`src/rtl/oam_dma_pkg.sv`:
```
// Shared constants and state encoding for the sprite (OAM) DMA engine.
package oam_dma_pkg;

  localparam int unsigned REG_WIDTH       = 8;
  localparam int unsigned ADDR_WIDTH      = 16;
  localparam int unsigned OAM_BYTES       = 256;
  localparam int unsigned DMA_STATE_WIDTH = 3;

  localparam logic [ADDR_WIDTH-1:0] DMA_TRIG_ADDR = 16'h4014;

  localparam logic [DMA_STATE_WIDTH-1:0] DMA_ST_IDLE  = 3'd0;
  localparam logic [DMA_STATE_WIDTH-1:0] DMA_ST_HALT  = 3'd1;
  localparam logic [DMA_STATE_WIDTH-1:0] DMA_ST_ALIGN = 3'd2;
  localparam logic [DMA_STATE_WIDTH-1:0] DMA_ST_READ  = 3'd3;
  localparam logic [DMA_STATE_WIDTH-1:0] DMA_ST_WRITE = 3'd4;

  typedef enum logic [DMA_STATE_WIDTH-1:0] {
    ST_IDLE  = DMA_ST_IDLE,
    ST_HALT  = DMA_ST_HALT,
    ST_ALIGN = DMA_ST_ALIGN,
    ST_READ  = DMA_ST_READ,
    ST_WRITE = DMA_ST_WRITE
  } dma_state_e;

endpackage

```
`src/rtl/oam_dma.sv`:
```
// Sprite DMA: a CPU write to TRIG_ADDR halts the CPU and copies one page of
// mem into OAM using the alternating read/write cadence (513/514 cycles).
module oam_dma
  import oam_dma_pkg::*;
#(
  parameter int unsigned             PAGE_BYTES = OAM_BYTES,
  parameter logic [ADDR_WIDTH-1:0]   TRIG_ADDR  = DMA_TRIG_ADDR
) (
  input  logic                  clk,
  input  logic                  reset_n,
  input  logic                  cpu_we,
  input  logic [ADDR_WIDTH-1:0] cpu_addr,
  input  logic [REG_WIDTH-1:0]  cpu_din,
  input  logic [REG_WIDTH-1:0]  mem_dout,
  output logic                  cpu_halt,
  output logic [ADDR_WIDTH-1:0] mem_addr,
  output logic                  mem_we,
  output logic                  oam_we,
  output logic [7:0]            oam_addr,
  output logic [REG_WIDTH-1:0]  oam_din
);

  localparam logic [7:0] LAST_IDX = 8'(PAGE_BYTES - 1);

  dma_state_e            state_q, state_d;
  logic [7:0]            idx_q, idx_d;
  logic [REG_WIDTH-1:0]  page_q, page_d;
  logic                  phase_q;
  logic                  cpu_halt_q, cpu_halt_d;
  logic [ADDR_WIDTH-1:0] mem_addr_q, mem_addr_d;
  logic                  oam_we_q, oam_we_d;
  logic [7:0]            oam_addr_q, oam_addr_d;

  // Next state plus Moore outputs decoded from the next state, so the
  // registered outputs always match the state register.
  always_comb begin
    state_d    = state_q;
    idx_d      = idx_q;
    page_d     = page_q;
    cpu_halt_d = 1'b0;
    mem_addr_d = '0;
    oam_we_d   = 1'b0;
    oam_addr_d = '0;

    unique case (state_q)
      ST_IDLE: begin
        if (cpu_we && (cpu_addr == TRIG_ADDR)) begin
          page_d  = cpu_din;
          idx_d   = '0;
          state_d = ST_HALT;
        end
      end
      ST_HALT:  state_d = phase_q ? ST_ALIGN : ST_READ;
      ST_ALIGN: state_d = ST_READ;
      ST_READ:  state_d = ST_WRITE;
      ST_WRITE: begin
        if (idx_q == LAST_IDX) begin
          state_d = ST_IDLE;
        end else begin
          idx_d   = idx_q + 8'd1;
          state_d = ST_READ;
        end
      end
      default:  state_d = ST_IDLE;
    endcase

    cpu_halt_d = (state_d != ST_IDLE);
    if (state_d == ST_READ) begin
      mem_addr_d = ADDR_WIDTH'({page_d, idx_d});
    end
    if (state_d == ST_WRITE) begin
      oam_we_d   = 1'b1;
      oam_addr_d = idx_d;
    end
  end

  // State, datapath and output registers; phase toggles every clock.
  always_ff @(posedge clk or negedge reset_n) begin
    if (!reset_n) begin
      state_q    <= ST_IDLE;
      idx_q      <= '0;
      page_q     <= '0;
      phase_q    <= 1'b0;
      cpu_halt_q <= 1'b0;
      mem_addr_q <= '0;
      oam_we_q   <= 1'b0;
      oam_addr_q <= '0;
    end else begin
      state_q    <= state_d;
      idx_q      <= idx_d;
      page_q     <= page_d;
      phase_q    <= ~phase_q;
      cpu_halt_q <= cpu_halt_d;
      mem_addr_q <= mem_addr_d;
      oam_we_q   <= oam_we_d;
      oam_addr_q <= oam_addr_d;
    end
  end

  assign cpu_halt = cpu_halt_q;
  assign mem_addr = mem_addr_q;
  assign mem_we   = 1'b0;
  assign oam_we   = oam_we_q;
  assign oam_addr = oam_addr_q;
  // mem data arrives registered during WRITE; pass it straight to OAM.
  assign oam_din  = oam_we_q ? mem_dout : '0;

endmodule

```
`config.mk`:
```
export PLATFORM = asap7
export DESIGN_NAME = oam_dma
export DESIGN_NICKNAME = d
export VERILOG_FILES = /design/src/rtl/oam_dma_pkg.sv /design/src/rtl/oam_dma.sv
export SDC_FILE = /design/constraint.sdc
export NUM_CORES = 1
export LEC_CHECK = 0
export BUFFER_PORTS_ARGS = -buffer_cell BUFx2_ASAP7_75t_R
export CAP_MARGIN = 5
export CORE_MARGIN = 3
export CORE_UTILIZATION = 52
export CORNER = WC
export CTS_CLUSTER_DIAMETER = 50
export DETAILED_ROUTE_END_ITERATION = 7
export GPL_ROUTABILITY_DRIVEN = 1
export PLACE_DENSITY = 0.81
export SLEW_MARGIN = 20
export SYNTH_ARGS = -nofsm -noshare
export SYNTH_HDL_FRONTEND = slang
export SYNTH_SLANG_ARGS = --single-unit
export TNS_END_PERCENT = 100
```
`constraint.sdc`:
```
# times in ps, capacitances in fF
create_clock -name clk -period 540 [get_ports clk]
set_clock_uncertainty 15 [all_clocks]
set_input_delay 108 -clock clk [delete_from_list [all_inputs] [get_ports clk]]
set_output_delay 108 -clock clk [all_outputs]
set_load 0.5 [all_outputs]
```
After elaboration in Yosys (flattened, before gate mapping)
Index checks and enable logic that the tools add are counted.

word-level totals
  bits in registers = 46
  output and inout bits = 35

operators by class
  $add $sub $neg = 1
  equality and inequality tests = 8
  muxes and demuxes = 13
  bitwise operators = 1
  reduce and logical (&&, ||, !) cells = 3

operators by type and width
  cell                                                                count
  8-bit 2-to-1 mux                                                    6
  16-bit by 15-bit == test with 1-bit output (second input constant)  1
  16-bit 2-to-1 mux                                                   1
  8-bit one-hot mux with 2 select lines                               1
  3-bit one-hot mux with 5 select lines                               1
  3-bit by 2-bit == test with 1-bit output (second input constant)    3
  8-bit by 1-bit adder with 8-bit output (second input constant)      1
  8-bit == test (second input constant)                               1
  3-bit == test (second input constant)                               2
  3-bit by 1-bit == test with 1-bit output (second input constant)    1
  3-bit zero test                                                     1
  3-bit 2-to-1 mux                                                    1
  3-bit nonzero test                                                  1
  1-bit 2-to-1 mux                                                    2
  2-bit 2-to-1 mux                                                    1
  1-bit logical AND                                                   1
  1-bit inverter                                                      1

Depth between registers and ports, before layout
Gate-level depths: netlist (run 1).

  depth in word-level cells = 6
  gate-level depth with buffers = 7
  gate-level depth less buffers = 5

Worst setup path after synthesis (run 1)
OpenSTA, ideal clock, no wires.

  path kind = input to register
  start = in cpu_addr[11]
  end = reg mem_addr_q[10], in the netlist mem_addr[10]
  library setup time = 33.3 ps
  arrival time = 444.9 ps
  setup slack = 46.8 ps
  stages = 7
  path buffers = 2
  cells stage by stage = OR4x1 -> OR5x1 -> OR4x1 -> BUFx6f -> NAND2x1 -> OA211x2 -> BUFx2

between the ends
  longest elaborated chain between the ends = 6
  elaborated cells between the ends (all ways) = 8

ends and longest elaborated chain
  element                                       line           RTL
  start, declared                               oam_dma.sv:12  input logic [ADDR_WIDTH-1:0] cpu_addr,
  16-bit by 15-bit == test with 1-bit output *  oam_dma.sv:47  if (cpu_we && (cpu_addr == TRIG_ADDR)) begin
  1-bit logical AND *                           oam_dma.sv:47
  3-bit 2-to-1 mux                              oam_dma.sv:47
  3-bit one-hot mux with 5 select lines         oam_dma.sv:45  unique case (state_q)
  3-bit by 2-bit == test with 1-bit output      oam_dma.sv:68  if (state_d == ST_READ) begin
  16-bit 2-to-1 mux *                           oam_dma.sv:68
  net mem_addr_d[10]                            oam_dma.sv:30  logic [ADDR_WIDTH-1:0] mem_addr_q, mem_addr_d;
  end signal, assigned                          oam_dma.sv:94  mem_addr_q <= mem_addr_d;
  end, declared                                 oam_dma.sv:30

The timed path passes the listed nets; every way through them passes the cells marked *.

Worst setup path in the final report (run 1)
  start = reg idx_q[0]
  end = reg mem_addr_q[9], in the netlist mem_addr[9]

between the ends
  longest elaborated chain between the ends = 5

ends and longest elaborated chain
  element                                   line           RTL
  start, declared                           oam_dma.sv:26  logic [7:0] idx_q, idx_d;
  start signal, assigned                    oam_dma.sv:90  idx_q <= idx_d;
  8-bit == test                             oam_dma.sv:57  if (idx_q == LAST_IDX) begin
  2-bit 2-to-1 mux                          oam_dma.sv:57
  3-bit one-hot mux with 5 select lines     oam_dma.sv:45
  3-bit by 2-bit == test with 1-bit output  oam_dma.sv:68
  16-bit 2-to-1 mux                         oam_dma.sv:68

Every way passes these cells.

==> results of run 1 <==
[metal layers]
| metal | vias to the layer above | global-route usage |
|---|---|---|
| M7 | - | 0 |
| M5 | 0 | 0.0220 |
| M4 | 32 | 0.0541 |
| M2 | 1073 | 0.0646 |
| M1 | 819 | - |
| M6 | 0 | 0 |
| M3 | 143 | 0.0779 |
[cells in the final DEF (no fill, tap or decap)]
cell | Yosys | routed
OA211x2_ASAP7_75t_R | 8 | 8
AO32x1_ASAP7_75t_R | 1 | 1
DFFASRHQNx1_ASAP7_75t_R | 45 | 45
OAI21x1_ASAP7_75t_R | 2 | 2
BUFx6f_ASAP7_75t_R | 2 | 1
AND2x2_ASAP7_75t_R | 18 | 18
AO31x2_ASAP7_75t_R | 1 | 1
NOR2x1_ASAP7_75t_R | 5 | 5
OR2x2_ASAP7_75t_R | 3 | 3
TIELOx1_ASAP7_75t_R | 1 | 1
AND3x1_ASAP7_75t_R | 9 | 9
OR3x1_ASAP7_75t_R | 12 | 12
AO21x1_ASAP7_75t_R | 5 | 5
AND3x2_ASAP7_75t_R | 2 | 2
BUFx3_ASAP7_75t_R | 1 | 1
OR4x1_ASAP7_75t_R | 5 | 5
INVx1_ASAP7_75t_R | 38 | 38
BUFx2_ASAP7_75t_R | 14 | 80
INVx4_ASAP7_75t_R | 0 | 1
AND4x1_ASAP7_75t_R | 1 | 1
AND2x4_ASAP7_75t_R | 2 | 2
NAND2x1_ASAP7_75t_R | 15 | 15
TIEHIx1_ASAP7_75t_R | 1 | 45
OA21x2_ASAP7_75t_R | 10 | 10
AO22x1_ASAP7_75t_R | 1 | 1
OR5x1_ASAP7_75t_R | 4 | 4
[power groups by stage]
| stage | combinational (mW) | clock, mW | sequential, mW |
|---|---|---|---|
| 2_1_floorplan | 0.0644 | 0 | 0.0919 |
| 4_1_cts | 0.0846 | 0.0349 | 0.0899 |
| 5_1_grt | 0.0887 | 0.0371 | 0.0909 |
| 3_5_place_dp | 0.0844 | 0 | 0.0920 |
| 3_3_place_gp | 0.0834 | 0 | 0.0921 |
| 6_report | 0.0827 | 0.0343 | 0.0899 |
[cell families after synthesis]
group / synth area share
other cells: 0.00289
simple gates: 0.231
compound gates: 0.102
buf+inv: 0.101
flops: 0.563
[layout make-up]
class	count	area, um^2	share of cell area
inverters	38	1.66	0.0431
flip-flops and latches	45	17.1	0.442
repair buffers	75	5.55	0.144
multi-input cells	104	10.1	0.262
well taps	54	1.57	0.0408
clock buffers	7	0.510	0.0132
clock inverters	1	0.0875	0.00227
tie cells	46	2.01	0.0522
[worst min path at each step]
| stage | start | to | slack (ps) | cells past startpoint |
|---|---|---|---|---|
| after CTS | reset_n | mem_addr[4]$_DFF_PN0_ | 27 | 1 |
| after floorplan | phase_q$_DFF_PN0_ | phase_q$_DFF_PN0_ | 52 | 0 |
| final | reset_n | mem_addr[4]$_DFF_PN0_ | 26 | 1 |
| after global routing | reset_n | mem_addr[4]$_DFF_PN0_ | 27 | 1 |
| after detailed placement | phase_q$_DFF_PN0_ | phase_q$_DFF_PN0_ | 55 | 0 |
| after global placement | phase_q$_DFF_PN0_ | phase_q$_DFF_PN0_ | 57 | 0 |
[flip-flops by register name (all words and copies together) (netlist names)]
register  count
oam_we        1
state_q       2
oam_addr      8
phase_q       1
cpu_halt      1
mem_addr     16
page_q        8
idx_q         8
[worst register-to-register path, delay by kind of cell, from the launching register on]
| kind | cells | stage delay, ps |
|---|---|---|
| and+or+nand+nor | 2 | 191 |
| AOI/OAI and AO/OA | 2 | 142 |
| DFF | 1 | 134 |
[stage by stage]
stage / worst slack, ps / power (mW) / hold slack, ps / instances / area [um^2]
after floorplan: 46.8 / 0.156 / 52.1 / 250 / 32.2
after global placement: 34.0 / 0.175 / 57.5 / 362 / 38.0
after detailed placement: 28.6 / 0.176 / 55.3 / 362 / 38.0
after CTS: 55.4 / 0.209 / 27.0 / 370 / 38.6
after global routing: 38.3 / 0.217 / 27.0 / 370 / 38.6
final: 55.7 / 0.207 / 26.2 / 370 / 38.6
==> Implementation_results.wiki, run 1 <==
{| class="wikitable"
! Metric !! Value
|-
| Number of nets in the finished design || 350
|-
| Max frequency || 2070 MHz
|-
| Final number of max-transition violations || 0
|-
| Cell with the most instances after synthesis || DFFASRHQNx1_ASAP7_75t_R
|-
| Internal Dissipation || 0.136 mW
|-
| Hold crit path type || in2async
|-
| Register area share after synthesis || 0.563
|-
| Post-cts hold buffer count || 0
|-
| Transition time at the pin with the least slew margin || 170 ps
|-
| Clock latency reported for the late side of the worst-skew pair || 81 ps
|-
| Critical Path End Type || flip-flop
|-
| Switching Share || 0.339
|-
| Count of clock tree sinks || 45
|-
| Worst reg-to-reg path cell count || 4
|-
| Clock tree from TritonCTS || done
|-
| Synthesized instance count || 206
|-
| Global Route Usage Sum || 0.0437
|-
| Root Buffer || BUFx2_ASAP7_75t_R
|-
| Max-slew headroom at the worst pin || 0.468
|-
| Area of the die || 186 um^2
|-
| # resized after CTS || 0
|-
| Amount of wire on M4 after detailed routing || 170 um
|-
| Post-route DRC || 0
|-
| Unrepaired setup endpoints after global routing || no
|-
| Total of flip-flops plus latches after synthesis || 45
|-
| Final HPWL DP || 539 um
|-
| Routed length per placed instance || 1.74 um
|-
| Portion of synthesized cell area occupied by the leading cell type || 0.563
|-
| Data arrival time at the worst-slack endpoint || 547 ps
|-
| Highest routed layer || M5
|-
| Final ANT Viol Nets || 0
|-
| Critical path's largest stage delay || 134 ps
|-
| GRT overflow || 0
|-
| Synth area leader || DFFASRHQNx1_ASAP7_75t_R
|-
| Critical path launch point type || flip-flop
|-
| Maximum number of pins on one net before global-route repair || 32
|-
| Critical path capture point || mem_addr[9]$_DFF_PN0_
|-
| Warning count from the yosys run || 1
|-
| Share of total power in sequential cells || 0.435
|-
| Die height || 13.6 um
|-
| Worst R2R End || mem_addr[9]$_DFF_PN0_
|-
| Post-Syn Area || 30.3 um^2
|-
| Hold violation count in the final report || 0
|-
| Via-per-instance ratio || 5.59
|-
| Share of total power in the clock network || 0.166
|-
| H-Tree Depth || 2
|-
| Clock buffers created by TritonCTS || 5
|-
| Area Growth Syn to Fin || 27.2%
|-
| Final core utilization || 0.700
|-
| Number of top-level design ports || 70
|-
| Pwr Density || 5370 mW/mm^2
|-
| Result of the run || finished, final reports clean
|-
| Critical path's top delay family || simple AND/OR/NAND/NOR gates
|-
| Detailed-route wire length || 644 um
|-
| Detailed router's first-iteration violation count || 78
|-
| Setup TNS || 0 ps
|-
| Flop2flop setup slack || 56 ps
|-
| Vias in the first global route || 2065
|-
| Final setup violating endpoints || 0
|-
| Worst VDD drop || 1540 uV
|-
| Fin crit period || 484 ps
|-
| Number of antenna repair diodes || 0
|-
| Chip width || 13.6 um
|-
| First-pass GRT wire length || 1020 um
|-
| Proportion of register bits with asynchronous set or reset after synthesis || 1.00
|-
| Area of the core || 55.1 um^2
|-
| M2 Wirelength || 162 um
|-
| Total of max-cap violations || 0
|-
| Start point of the critical path || idx_q[0]$_DFF_PN0_
|-
| Bufs and invs on worst path || 0
|-
| Post-route fraction of the period consumed by the critical path || 0.897
|-
| Largest cells by area after synthesis || DFFASRHQNx1_ASAP7_75t_R, INVx1_ASAP7_75t_R, AND2x2_ASAP7_75t_R, NAND2x1_ASAP7_75t_R, OR3x1_ASAP7_75t_R
|-
| Top cells by count, synth || DFFASRHQNx1_ASAP7_75t_R, INVx1_ASAP7_75t_R, AND2x2_ASAP7_75t_R, NAND2x1_ASAP7_75t_R, BUFx2_ASAP7_75t_R
|-
| Crit path max-delay cell type || DFFASRHQNx1_ASAP7_75t_R
|-
| Number of standard-cell rows in the floorplan || 27
|-
| Buffers added on ports || 68
|-
| Switching power || 0.0702 mW
|-
| Share of post-route cells with drive strength above 1 || 0.402
|-
| Pre-Repair DR Iteration Count || 4
|-
| Detailed-routed wire length on M3 || 265 um
|-
| Fraction of power consumed by combinational cells || 0.400
|-
| Leakage power || 394 nW
|-
| Bufs on Longest Clock Path || 2
|-
| Starting density of the core || 0.550
|-
| CTS clock-pin slew for the worst setup and hold paths || 59 ps
|-
| Synth unique cells || 25
|-
| Syn avg cell area || 0.147 um^2
|-
| Reg-to-reg critical path startpoint || idx_q[0]$_DFF_PN0_
|-
| Critical path peak fanout || 17
|-
| Filler cell count || 314
|-
| Required arrival time at the worst endpoint || 603 ps
|-
| Kind of critical path || reg2reg
|-
| Vias post-DR || 2067
|-
| Number of buffers inserted by post-CTS setup repair || 0
|-
| Cells along the critical path || OR5x1 -> OA21x2 -> OR3x1 -> OA211x2
|-
| Predominant post-synthesis flop cell || DFFASRHQNx1_ASAP7_75t_R
|-
| Depth of the critical timing path with buffers and inverters included || 4
|-
| Final RePlAce weighted congestion || 0.522
|}
Note: power is estimated with default switching activity, not from simulation.
==> run 2: changes to the inputs <==
--- a/config.mk
+++ b/config.mk
@@ -7,14 +7,16 @@
 export LEC_CHECK = 0
 export BUFFER_PORTS_ARGS = -buffer_cell BUFx2_ASAP7_75t_R
 export CAP_MARGIN = 5
+export CELL_PAD_IN_SITES_DETAIL_PLACEMENT = 1
+export CELL_PAD_IN_SITES_GLOBAL_PLACEMENT = 1
 export CORE_MARGIN = 3
-export CORE_UTILIZATION = 52
+export CORE_UTILIZATION = 41
 export CORNER = WC
 export CTS_CLUSTER_DIAMETER = 50
 export DETAILED_ROUTE_END_ITERATION = 7
 export GPL_ROUTABILITY_DRIVEN = 1
-export PLACE_DENSITY = 0.81
-export SLEW_MARGIN = 20
+export PLACE_DENSITY_LB_ADDON = 0.1
+export SLEW_MARGIN = 0
 export SYNTH_ARGS = -nofsm -noshare
 export SYNTH_HDL_FRONTEND = slang
 export SYNTH_SLANG_ARGS = --single-unit
==> run 2 against run 1 <==
Clock power increased by 4%. Via count increased by 1.5%. Worst hold slack improved by 0.37 ps. Maximum frequency decreased by 4.2%. Die area increased by 15%. Sequential power increased by 0.8%. Critical path depth unchanged. Sequential share of layout area decreased by 0.46 points. Utilization decreased by 14 points. Routed wire length increased by 9.0%. Clock-buffer cell count decreased by 1.
==> Implementation_results.wiki, run 2 (synthesized netlist as in run 1, its figures left out) <==
{| class="wikitable"
! Metric !! Value
|-
| Result of the run || finished, final reports clean
|-
| Cells along the critical path || INVx1 -> BUFx2 -> AND2x2 -> BUFx2
|-
| Number of top-level design ports || 70
|-
| Share of post-route cells with drive strength above 1 || 0.406
|-
| # resized after CTS || 0
|-
| GRT overflow || 0
|-
| Final setup violating endpoints || 0
|-
| Transition time at the pin with the least slew margin || 192 ps
|-
| Area taken by multi-input logic gates || 10.1 um^2
|-
| Commonest cells after routing, fill and taps aside || BUFx2_ASAP7_75t_R, DFFASRHQNx1_ASAP7_75t_R, TIEHIx1_ASAP7_75t_R, INVx1_ASAP7_75t_R, AND2x2_ASAP7_75t_R
|-
| Number of standard-cell rows in the floorplan || 30
|-
| Number of nets in the finished design || 352
|-
| Area of the core || 69.1 um^2
|-
| Clock latency reported for the late side of the worst-skew pair || 84 ps
|-
| Sequential cell area || 17.1 um^2
|-
| Clock tree from TritonCTS || done
|-
| Amount of wire on M4 after detailed routing || 115 um
|-
| Required arrival time at the worst endpoint || 417 ps
|-
| Max frequency || 1980 MHz
|-
| Final core utilization || 0.564
|-
| Maximum number of pins on one net before global-route repair || 30
|-
| Critical path launch point type || flip-flop
|-
| Clock buffers created by TritonCTS || 5
|-
| Post-route DRC || 0
|-
| First-pass GRT wire length || 1080 um
|-
| Total of max-cap violations || 0
|-
| Starting density of the core || 0.439
|-
| Filler cell count || 549
|-
| Flip-flop count of the largest register, all copies and words added || 16
|-
| Root Buffer || BUFx2_ASAP7_75t_R
|-
| Bufs on Longest Clock Path || 2
|-
| Fin Hold WS || 26.6 ps
|-
| Critical Path End Type || primary output
|-
| Area of the die || 213 um^2
|-
| Hold crit path type || in2async
|-
| CTS clock-pin slew for the worst setup and hold paths || 66 ps
|-
| Data arrival time at the worst-slack endpoint || 382 ps
|-
| Final RePlAce weighted congestion || 0.554
|-
| Number of buffers inserted by post-CTS setup repair || 0
|-
| Hold violation count in the final report || 0
|-
| Detailed router's first-iteration violation count || 65
|-
| Pre-Repair DR Iteration Count || 2
|-
| Top cell by count, worst path || BUFx2_ASAP7_75t_R
|-
| Most common library cell in the layout ignoring fill and taps || BUFx2_ASAP7_75t_R
|-
| H-Tree Depth || 2
|-
| M2 Wirelength || 210 um
|-
| Detailed-route wire length || 702 um
|-
| Fin crit period || 505 ps
|-
| Final ANT Viol Nets || 0
|-
| Pwr Density || 5400 mW/mm^2
|-
| Max-slew headroom at the worst pin || 0.400
|-
| Die height || 14.6 um
|-
| Chip width || 14.6 um
|-
| Critical path's largest stage delay || 147 ps
|-
| Worst VDD drop || 1340 uV
|-
| Crit path max-delay cell type || DFFASRHQNx1_ASAP7_75t_R
|-
| Buffers added on ports || 68
|-
| Critical path peak fanout || 9
|-
| Final HPWL DP || 586 um
|-
| Count of clock tree sinks || 45
|-
| Post-cts hold buffer count || 0
|-
| Post-route fraction of the period consumed by the critical path || 0.936
|-
| Number of antenna repair diodes || 0
|-
| Routed length per placed instance || 1.86 um
|-
| Via-per-instance ratio || 5.55
|-
| Post-route non-filler standard cell count || 378
|-
| Vias in the first global route || 2115
|-
| Final number of max-transition violations || 0
|-
| Dpl cells || 370
|-
| Global Route Usage Sum || 0.0402
|-
| Kind of critical path || reg2out
|-
| Detailed-routed wire length on M3 || 296 um
|-
| Critical path's top delay family || flip-flops
|-
| Bufs and invs on worst path || 3
|-
| Vias post-DR || 2098
|-
| Area Growth Syn to Fin || 28.6%
|-
| Setup TNS || 0 ps
|-
| Unrepaired setup endpoints after global routing || no
|-
| Leakage power || 401 nW
|}
## run 2: report_power, final
part	switching (mW)	leakage, nW	internal (mW)
clock network	0.0252	8.49	0.0106
registers	0.00943	101	0.0811
logic	0.0386	291	0.0449
total	0.0733	401	0.137
## run 2: stage by stage
step           cell area, um^2  total power, mW  worst slack (ps)
6_report                  39.0            0.210              34.6
5_1_grt                   39.0            0.221              14.1
4_1_cts                   39.0            0.213              33.6
3_5_place_dp              38.4            0.178              30.5
3_3_place_gp              38.4            0.177              34.9
2_1_floorplan             32.2            0.156              46.8
## run 2: cell type report
cell class,count,area share
tie cells,46,0.0516
clock inverters,2,0.00449
flip-flops and latches,45,0.438
repair buffers,77,0.148
multi-input cells,104,0.259
clock buffers,6,0.0112
inverters,38,0.0426
well taps,60,0.0449
## run 2: worst reg2reg max path: cells and delay by family (launching register included)
kind | cells | stage delay [ps]
AOI/OAI and AO/OA | 1 | 44
buffers and inverters | 1 | 65
DFF | 1 | 137
and+or+nand+nor | 3 | 215
## run 2: per-layer routing
layer  vias to the layer above  track usage  share of wire
M1                         823            -              -
M2                        1110       0.0662           0.30
M3                         110       0.0704           0.42
M4                          53       0.0378           0.16
M5                           2       0.0263           0.11
M6                           0            0              0
M7                           -            0              0
## run 2: final timing paths
path | slack [ps] | startpoint | endpoint | cells after the start
worst max-delay path | 35 | oam_we$_DFF_PN0_ | oam_din[2] | 4
worst min-delay path | 27 | reset_n | mem_addr[9]$_DFF_PN0_ | 1
worst max register to register | 64 | idx_q[0]$_DFF_PN0_ | mem_addr[4]$_DFF_PN0_ | 5
worst min register to register | 55 | phase_q$_DFF_PN0_ | phase_q$_DFF_PN0_ | 0
max in group asynchronous | 341 | reset_n | idx_q[3]$_DFF_PN0_ | 2
min in group clk | 31 | cpu_din[0] | page_q[0]$_DFF_PN0_ | 2
